$ cat config.mk
export PLATFORM = ihp-sg13g2
export DESIGN_NAME = fu_sequencer
export DESIGN_NICKNAME = d
export VERILOG_FILES = /design/src/rtl/fu_pkg.sv /design/src/rtl/fu_regfile_8x16.sv /design/src/rtl/fu_sequencer.sv
export SDC_FILE = /design/constraint.sdc
export NUM_CORES = 1
export LEC_CHECK = 0
export BUFFER_PORTS_ARGS = -buffer_cell sg13g2_buf_4
export CORE_UTILIZATION = 40
export CTS_CLUSTER_DIAMETER = 100
export DETAILED_ROUTE_END_ITERATION = 8
export GPL_ROUTABILITY_DRIVEN = 0
export PLACE_DENSITY = 0.55
export SYNTH_ARGS = -nofsm -noshare
export SYNTH_HDL_FRONTEND = slang
export SYNTH_SLANG_ARGS = --single-unit
$ cat constraint.sdc
create_clock -name clk -period 1.4 [get_ports clk]
set_input_delay 0 -clock clk [delete_from_list [all_inputs] [get_ports clk]]
set_output_delay 0 -clock clk [all_outputs]
set_load 0.05 [all_outputs]
$ cat src/rtl/fu_pkg.sv
// rtl/fu_pkg.sv - shared constants, state encoding and FS helpers for the fu sequencer
package fu_pkg;

    localparam int FU_NREG = 8;
    localparam int FU_W    = 16;

    localparam logic [3:0] FS_ADD   = 4'b0000;
    localparam logic [3:0] FS_PASSA = 4'b0001;
    localparam logic [3:0] FS_SUB   = 4'b0010;
    localparam logic [3:0] FS_NEGB  = 4'b0011;
    localparam logic [3:0] FS_BSUBA = 4'b0100;
    localparam logic [3:0] FS_NEGA  = 4'b0101;
    localparam logic [3:0] FS_NAND  = 4'b0110;
    localparam logic [3:0] FS_NOR   = 4'b0111;
    localparam logic [3:0] FS_NOTA  = 4'b1000;
    localparam logic [3:0] FS_MOD8  = 4'b1001;
    localparam logic [3:0] FS_DIV4  = 4'b1010;
    localparam logic [3:0] FS_CIRR  = 4'b1011;
    localparam logic [3:0] FS_CIRL  = 4'b1100;

    typedef enum logic [1:0] {
        ST_IDLE = 2'd0,
        ST_RD   = 2'd1,
        ST_EX   = 2'd2,
        ST_WB   = 2'd3
    } state_t;

    // Arithmetic codes are the only ones whose V/C from the unit are meaningful.
    function automatic logic is_arith(input logic [3:0] fs);
        return (fs <= FS_NEGA);
    endfunction

    function automatic logic is_legal(input logic [3:0] fs);
        return (fs <= FS_CIRL);
    endfunction

endpackage

$ cat src/rtl/fu_regfile_8x16.sv
// rtl/fu_regfile_8x16.sv - register file with muxed write port, two captured reads and a debug read
module fu_regfile_8x16
    import fu_pkg::*;
#(
    parameter int NREG = FU_NREG,
    parameter int W    = FU_W,
    parameter int AW   = $clog2(NREG)
) (
    input  logic          clk,
    input  logic          reset,
    input  logic          i_ld_we,
    input  logic [AW-1:0] i_ld_addr,
    input  logic [W-1:0]  i_ld_data,
    input  logic          i_wb_we,
    input  logic [AW-1:0] i_wb_addr,
    input  logic [W-1:0]  i_wb_data,
    input  logic          i_rd_en,
    input  logic [AW-1:0] i_rd_addr_a,
    input  logic [AW-1:0] i_rd_addr_b,
    output logic [W-1:0]  o_rd_data_a,
    output logic [W-1:0]  o_rd_data_b,
    input  logic [AW-1:0] i_dbg_addr,
    output logic [W-1:0]  o_dbg_data
);

    logic [W-1:0]  r_mem [NREG];
    logic [W-1:0]  r_rd_a;
    logic [W-1:0]  r_rd_b;
    logic          w_we;
    logic [AW-1:0] w_waddr;
    logic [W-1:0]  w_wdata;

    // The sequencer never raises both sources in the same cycle; WB is given
    // the mux priority so a stray load can never corrupt a writeback.
    assign w_we    = i_wb_we | i_ld_we;
    assign w_waddr = i_wb_we ? i_wb_addr : i_ld_addr;
    assign w_wdata = i_wb_we ? i_wb_data : i_ld_data;

    always_ff @(posedge clk) begin
        if (reset) begin
            for (int i = 0; i < NREG; i++) begin
                r_mem[i] <= '0;
            end
            r_rd_a <= '0;
            r_rd_b <= '0;
        end else begin
            if (w_we) begin
                r_mem[w_waddr] <= w_wdata;
            end
            if (i_rd_en) begin
                r_rd_a <= r_mem[i_rd_addr_a];
                r_rd_b <= r_mem[i_rd_addr_b];
            end
        end
    end

    assign o_rd_data_a = r_rd_a;
    assign o_rd_data_b = r_rd_b;
    assign o_dbg_data  = r_mem[i_dbg_addr];

endmodule

$ cat src/rtl/fu_sequencer.sv
// rtl/fu_sequencer.sv - IDLE/RD/EX/WB issue and writeback controller driving the 16-bit function unit
module fu_sequencer
    import fu_pkg::*;
#(
    parameter int NREG = FU_NREG,
    parameter int W    = FU_W
) (
    input  logic         clk,
    input  logic         reset,
    input  logic         instr_valid,
    output logic         instr_ready,
    input  logic [3:0]   instr_fs,
    input  logic [2:0]   instr_dst,
    input  logic [2:0]   instr_srca,
    input  logic [2:0]   instr_srcb,
    input  logic         ld_valid,
    input  logic [2:0]   ld_addr,
    input  logic [W-1:0] ld_data,
    output logic [3:0]   fu_FS,
    output logic [W-1:0] fu_OpA,
    output logic [W-1:0] fu_OpB,
    input  logic [W-1:0] fu_result,
    input  logic         fu_V,
    input  logic         fu_C,
    input  logic         fu_N,
    input  logic         fu_Z,
    output logic         V,
    output logic         C,
    output logic         N,
    output logic         Z,
    output logic         done,
    output logic         err,
    input  logic [2:0]   dbg_addr,
    output logic [W-1:0] dbg_data
);

    state_t       r_state;
    state_t       w_next;

    logic [3:0]   r_fs;
    logic [2:0]   r_dst;
    logic [2:0]   r_srca;
    logic [2:0]   r_srcb;
    logic [3:0]   r_fu_fs;
    logic [W-1:0] r_res;
    logic         r_cap_v;
    logic         r_cap_c;
    logic         r_cap_n;
    logic         r_cap_z;
    logic         r_v;
    logic         r_c;
    logic         r_n;
    logic         r_z;
    logic         r_done;
    logic         r_err;

    logic         w_idle;
    logic         w_accept;
    logic         w_ld_we;
    logic         w_wb_we;
    logic         w_rd_en;
    logic         w_wb_legal;

    assign w_idle     = (r_state == ST_IDLE);
    assign w_accept   = w_idle && !ld_valid && instr_valid;
    assign w_ld_we    = w_idle && ld_valid;
    assign w_rd_en    = (r_state == ST_RD);
    assign w_wb_legal = is_legal(r_fs);
    assign w_wb_we    = (r_state == ST_WB) && w_wb_legal;

    always_ff @(posedge clk) begin
        if (reset) begin
            r_state <= ST_IDLE;
        end else begin
            r_state <= w_next;
        end
    end

    always_comb begin
        w_next      = r_state;
        instr_ready = 1'b0;
        case (r_state)
            ST_IDLE: begin
                instr_ready = !ld_valid;
                if (w_accept) begin
                    w_next = ST_RD;
                end
            end
            ST_RD:   w_next = ST_EX;
            ST_EX:   w_next = ST_WB;
            ST_WB:   w_next = ST_IDLE;
            default: w_next = ST_IDLE;
        endcase
    end

    always_ff @(posedge clk) begin
        if (reset) begin
            r_fs    <= FS_PASSA;
            r_dst   <= '0;
            r_srca  <= '0;
            r_srcb  <= '0;
            r_fu_fs <= FS_PASSA;
            r_res   <= '0;
            r_cap_v <= 1'b0;
            r_cap_c <= 1'b0;
            r_cap_n <= 1'b0;
            r_cap_z <= 1'b0;
            r_v     <= 1'b0;
            r_c     <= 1'b0;
            r_n     <= 1'b0;
            r_z     <= 1'b0;
            r_done  <= 1'b0;
            r_err   <= 1'b0;
        end else begin
            if (w_accept) begin
                r_fs   <= instr_fs;
                r_dst  <= instr_dst;
                r_srca <= instr_srca;
                r_srcb <= instr_srcb;
                if (is_legal(instr_fs)) begin
                    r_err <= 1'b0;
                end
            end
            // FS is only live for the EX cycle; pass-A keeps the unit quiet otherwise.
            r_fu_fs <= (w_next == ST_EX) ? r_fs : FS_PASSA;
            if (r_state == ST_EX) begin
                r_res   <= fu_result;
                r_cap_v <= fu_V;
                r_cap_c <= fu_C;
                r_cap_n <= fu_N;
                r_cap_z <= fu_Z;
            end
            r_done <= (w_next == ST_WB);
            if (r_state == ST_WB) begin
                if (w_wb_legal) begin
                    r_n   <= r_cap_n;
                    r_z   <= r_cap_z;
                    r_v   <= is_arith(r_fs) ? r_cap_v : 1'b0;
                    r_c   <= is_arith(r_fs) ? r_cap_c : 1'b0;
                    r_err <= 1'b0;
                end else begin
                    r_err <= 1'b1;
                end
            end
        end
    end

    // Operand registers inside the regfile double as the fu_OpA/fu_OpB drivers.
    fu_regfile_8x16 #(
        .NREG (NREG),
        .W    (W)
    ) u_regfile (
        .clk         (clk),
        .reset       (reset),
        .i_ld_we     (w_ld_we),
        .i_ld_addr   (ld_addr),
        .i_ld_data   (ld_data),
        .i_wb_we     (w_wb_we),
        .i_wb_addr   (r_dst),
        .i_wb_data   (r_res),
        .i_rd_en     (w_rd_en),
        .i_rd_addr_a (r_srca),
        .i_rd_addr_b (r_srcb),
        .o_rd_data_a (fu_OpA),
        .o_rd_data_b (fu_OpB),
        .i_dbg_addr  (dbg_addr),
        .o_dbg_data  (dbg_data)
    );

    assign fu_FS = r_fu_fs;
    assign V     = r_v;
    assign C     = r_c;
    assign N     = r_n;
    assign Z     = r_z;
    assign done  = r_done;
    assign err   = r_err;

endmodule

Yosys cells after proc, flatten, opt, wreduce, memory -nomap -nowiden
Memories as Yosys holds them, arrays and structs flattened. A register that Yosys moved wholly into a read port is not among the register bits.
Index checks and enable logic that the tools add are counted.
{"block": "word_totals", "out_inout_bits": 59, "regBits": 45, "mem_bits_rw": 128, "mem_count": 1}
{"block": "classes", "n_reduce_logical": 12, "n_mux": 19, "order_cmp": 3, "n_eq_ne": 5, "n_bitwise": 2}
{"name": "u_regfile.r_mem", "depth": 8, "word_bits": 16, "rd": 3, "rd_clocked_by_memory_dff": 2, "wr": 8, "line": "fu_regfile_8x16.sv:26", "source": "logic [W-1:0] r_mem [NREG];"}
{"op": "$mux 16", "n": 2}
{"op": "$reduce_or 16->1", "n": 1}
{"op": "$mux 1", "n": 13}
{"op": "$eq 2x2->1 const B", "n": 4}
{"op": "$le 4x4->1 const B", "n": 2}
{"op": "$pmux 2 s4", "n": 1}
{"op": "$mux 3", "n": 2}
{"op": "$le 4x3->1 const B", "n": 1}
{"op": "$logic_and 1x1->1", "n": 4}
{"op": "$reduce_and 2->1", "n": 2}
{"op": "$reduce_bool 2->1", "n": 2}
{"op": "$eq 2x1->1 const B", "n": 1}
{"op": "$logic_not 2->1", "n": 1}
{"op": "$mux 2", "n": 1}
{"op": "$reduce_or 2->1", "n": 1}
{"op": "$logic_not 1->1", "n": 1}
{"op": "$not 1->1", "n": 1}
{"op": "$or 1x1->1", "n": 1}

Logic depth before layout (Yosys ltp)
{"block": "depth", "word_depth": 8, "depth_mapped": 8, "ltp_nobuf": 4}

By module
From an unflattened synthesis, not the netlist that was laid out.
{"block": "unflattened", "hier_cells": 1159, "area_unflattened_um2": 22389.5}
{"module": "fu_regfile_8x16", "cells_per_inst": 962, "n_inst": 1, "area_each_um2": 18806.1}
{"module": "fu_sequencer", "cells_per_inst": 197, "n_inst": 1, "area_each_um2": 3583.4}

Worst setup path before layout
Ideal clock, no wire load.
{"block": "synth_timing", "path_type": "reg-to-reg", "startpoint": "reg r_state[1]", "endpoint": "reg r_fs[0]", "arrival_ns": 1.412, "setup_time_ns": 0.119, "path_stages_with_launch": 7, "slack_ns": -0.131, "required_ns": 1.281, "path_buffers": 2, "path_cell_list": "dfrbpq_1 > buf_16 > nor3_1 > and2_1 > buf_4 > mux2_1 > or2_1"}
{"block": "synth_via", "elab_chain_cells": 3}
{"item": "start, declared", "line": "fu_sequencer.sv:37", "source": "state_t r_state;"}
{"item": "start signal, assigned", "line": "fu_sequencer.sv:75", "source": "r_state <= w_next;"}
{"item": "$logic_not 2->1", "line": "fu_sequencer.sv:64", "source": "assign w_idle = (r_state == ST_IDLE);"}
{"item": "$logic_and 1x1->1 (2 in series)", "line": "fu_sequencer.sv:65", "source": "assign w_accept = w_idle && !ld_valid && instr_valid;"}
{"item": "end signal, assigned", "line": "fu_sequencer.sv:116", "source": "r_fs <= instr_fs;"}
{"item": "end, declared", "line": "fu_sequencer.sv:40", "source": "logic [3:0] r_fs;"}
Every way passes these cells.
A chain may end at the register's enable or synchronous reset.

==> results.ini <==
[outcome]
status = complete, no violations

[global_routing]
grt_max_degree = 9
grt_overflow = 0
grt_pass1_vias = 9156
grt.total_usage_pct = 8.32
antenna_found_initial = 0
grt_pass1_wl_mm = 68.6

[yosys]
synth_seq_cells = 205
postSynth.topFlopCell = dfrbpq_1
ys_seq_area_share_pct = 46.0
synth_area_per_cell_um2 = 22.0
synthesis.area_um2 = 21800
yosys-top-cells-area = dfrbpq_1 46%, mux4_1 17%, mux2_1 7.6%
yosys_warnings = 1
synth_most_common_cell = dfrbpq_1
syn_inst = 994
synth_common_cells = 205 x dfrbpq_1, 131 x nor2b_1, 103 x nor2_1, 96 x mux4_1, 91 x mux2_1
yosysTopAreaCell = dfrbpq_1
synth_top_area_share_pct = 46.0
synth.distinct_cells = 27

[flow_run]
maxCapViolCount = 0

[floorplan]
die_h_um = 269
taps = 0
die_x_um = 269
num_rows = 61
die-area_um2 = 72200
initial_core_util_pct = 40.6
io_pins = 118
core_area_um2 = 53800

[cells_and_area]
postLayoutCoreUtil_pct = 49.9
instances_no_fill = 1403
n_antenna_cell = 0
drive_gt1_share_pct = 20.2
nets = 1461
register_area_um2 = 10000
multi_input_area_um2 = 10300
area_growth_syn_to_layout_pct = 22.9
nFillCells = 3026
design_area_um2 = 26900

[route]
viasPerCell = 5.87
drc = 0
post_drt_wl_per_cell_um = 32.5
drtAntennaViolNets = 0
first_pass_iters = 4
drt_iter0_markers = 341
vias = 8234
drt-total-wl_mm = 45.7

[worst_hold_path]
hold_path.class = in -> reg

[pwr]
ir_drop_v = 0.0128
powerDensity_nw_per_um2 = 550
finalPower_mw = 14.8
p_leak_nw = 1850

[worst_setup_path]
critPathMaxFanout = 8
end_kind = flop
crit_chain = nand2_2, a21oi_2, buf_1, a22oi_1, buf_1, mux2_2
cp_slowest_stage_delay_ps = 250
cp_common_cell = buf_1
arrival_ps = 1450
cp-start-kind = flop
cp_top_family = buffers and inverters
slowest_stage = dfrbpq_1
worstSetupPathType = reg -> reg
critPathBufInv = 2
crit_required_ps = 1580

[timing]
slew_viol_final = 0
min_period_ps = 1260
max_freq_mhz = 792
drv_fanout = 0
skew_ps = 9.50
fin_crit_sh_pct = 90.2
hold_viol = 0
rsz0062_at_grt = no
max-slew-margin-rel_pct = 87.4
setup_viol = 0
tns_ps = 0
max_slew.worst_pin.slew_ps = 316

[clock_network]
cts_tree = done
cts.htree.levels = 2
cts_buffers = 31
cts-root-buf = buf_8
cts_post_setup_buffers_inserted = 0
cts.sinks = 205
clk_path_buf_depth = 3
clkTransAtPathRegs_ps = 30
clk_latency_ps = 300

[placement]
dpl_cell_area_um2 = 24900
placedCellCount = 1334
numPortBuffers = 117
hpwlAfterDp_mm = 34.8

==> layout make-up <==
| type | count | share of cell area [%] |
|---|---|---|
| flip-flops and latches | 205 | 37.4 |
| inverters | 3 | 0.0608 |
| multi-input cells | 677 | 38.5 |
| tie cells | 205 | 5.54 |
| clock buffers | 34 | 5.26 |
| repair buffers | 279 | 13.3 |
==> metrics by stage <==
stage | setup slack, ps | hold WS [ps]
after floorplan | 173 | 76.1
after global placement | 96.2 | 171
after detailed placement | 55.3 | 173
after CTS | 43.6 | 8.25
after global routing | 13.8 | 18.9
final | 137 | 30.4
==> tightest hold or removal path, cell delays in order <==
cell,delay [ps]
buf_4,70
nor3_2,50
nand2_2,90
a21oi_1,80
==> repair_timing <==
action                                  CTS  global route
hold buffers                             35             0
endpoints found under the setup margin    0            23
endpoints found under the hold margin    35             0
resized for setup                         0             2
==> cells in the final DEF, fill, tap and decap left out, types with 4 or more instances in the layout <==
master	count
a22oi_1	10
a21oi_1	37
nor2b_1	130
nand2b_1	8
buf_2	36
dlygate4sd3_1	35
dfrbpq_1	205
buf_4	124
buf_1	71
tiehi	205
and2_1	6
buf_8	17
mux2_2	70
nand2_2	4
mux4_1	96
nand2_1	69
mux2_1	91
buf_16	30
nor2_1	103
nor4_1	40
==> registers in the layout, indices dropped and copies added, names as in the netlist <==
name / count
N: 1
r_res: 16
u_regfile.r_mem: 128
r_state: 2
Z: 1
err: 1
r_cap_c: 1
V: 1
C: 1
r_fs: 4
r_dst: 3
fu_FS: 4
u_regfile.o_rd_data_a: 16
done: 1
r_cap_v: 1
u_regfile.o_rd_data_b: 16
r_srcb: 3
r_srca: 3
r_cap_z: 1
r_cap_n: 1
==> power by group <==
group / internal (mW) / total (mW) / switching (mW)
logic: 0.812 / 1.53 / 0.714
registers: 8.20 / 8.31 / 0.109
clock network: 3.20 / 4.94 / 1.74
==> final timing paths <==
check              from                     to  cells past startpoint  slack [ps]
min            ld_valid             r_state[0]                      4          30
max          r_state[0]  u_regfile.r_mem[3][1]                      6         140
min reg2reg     r_fs[0]               fu_FS[0]                      1         290
max reg2reg  r_state[0]  u_regfile.r_mem[3][1]                      6         140
==> logic make-up after synthesis <==
family	after synthesis	synth area share (%)
compound gates	50	2.20
buf+inv	111	6.78
flops	205	46.0
mux	257	30.7
other cells	1	0.0332
simple gates	370	14.3
==> layer usage <==
metal	wire length, um	vias up	GRT usage, %
Metal1	-	4417	-
Metal2	22400	3756	18.7
Metal3	22700	61	14.8
Metal4	566	0	0
Metal5	0	-	0
(Power assumes the default switching activity.)
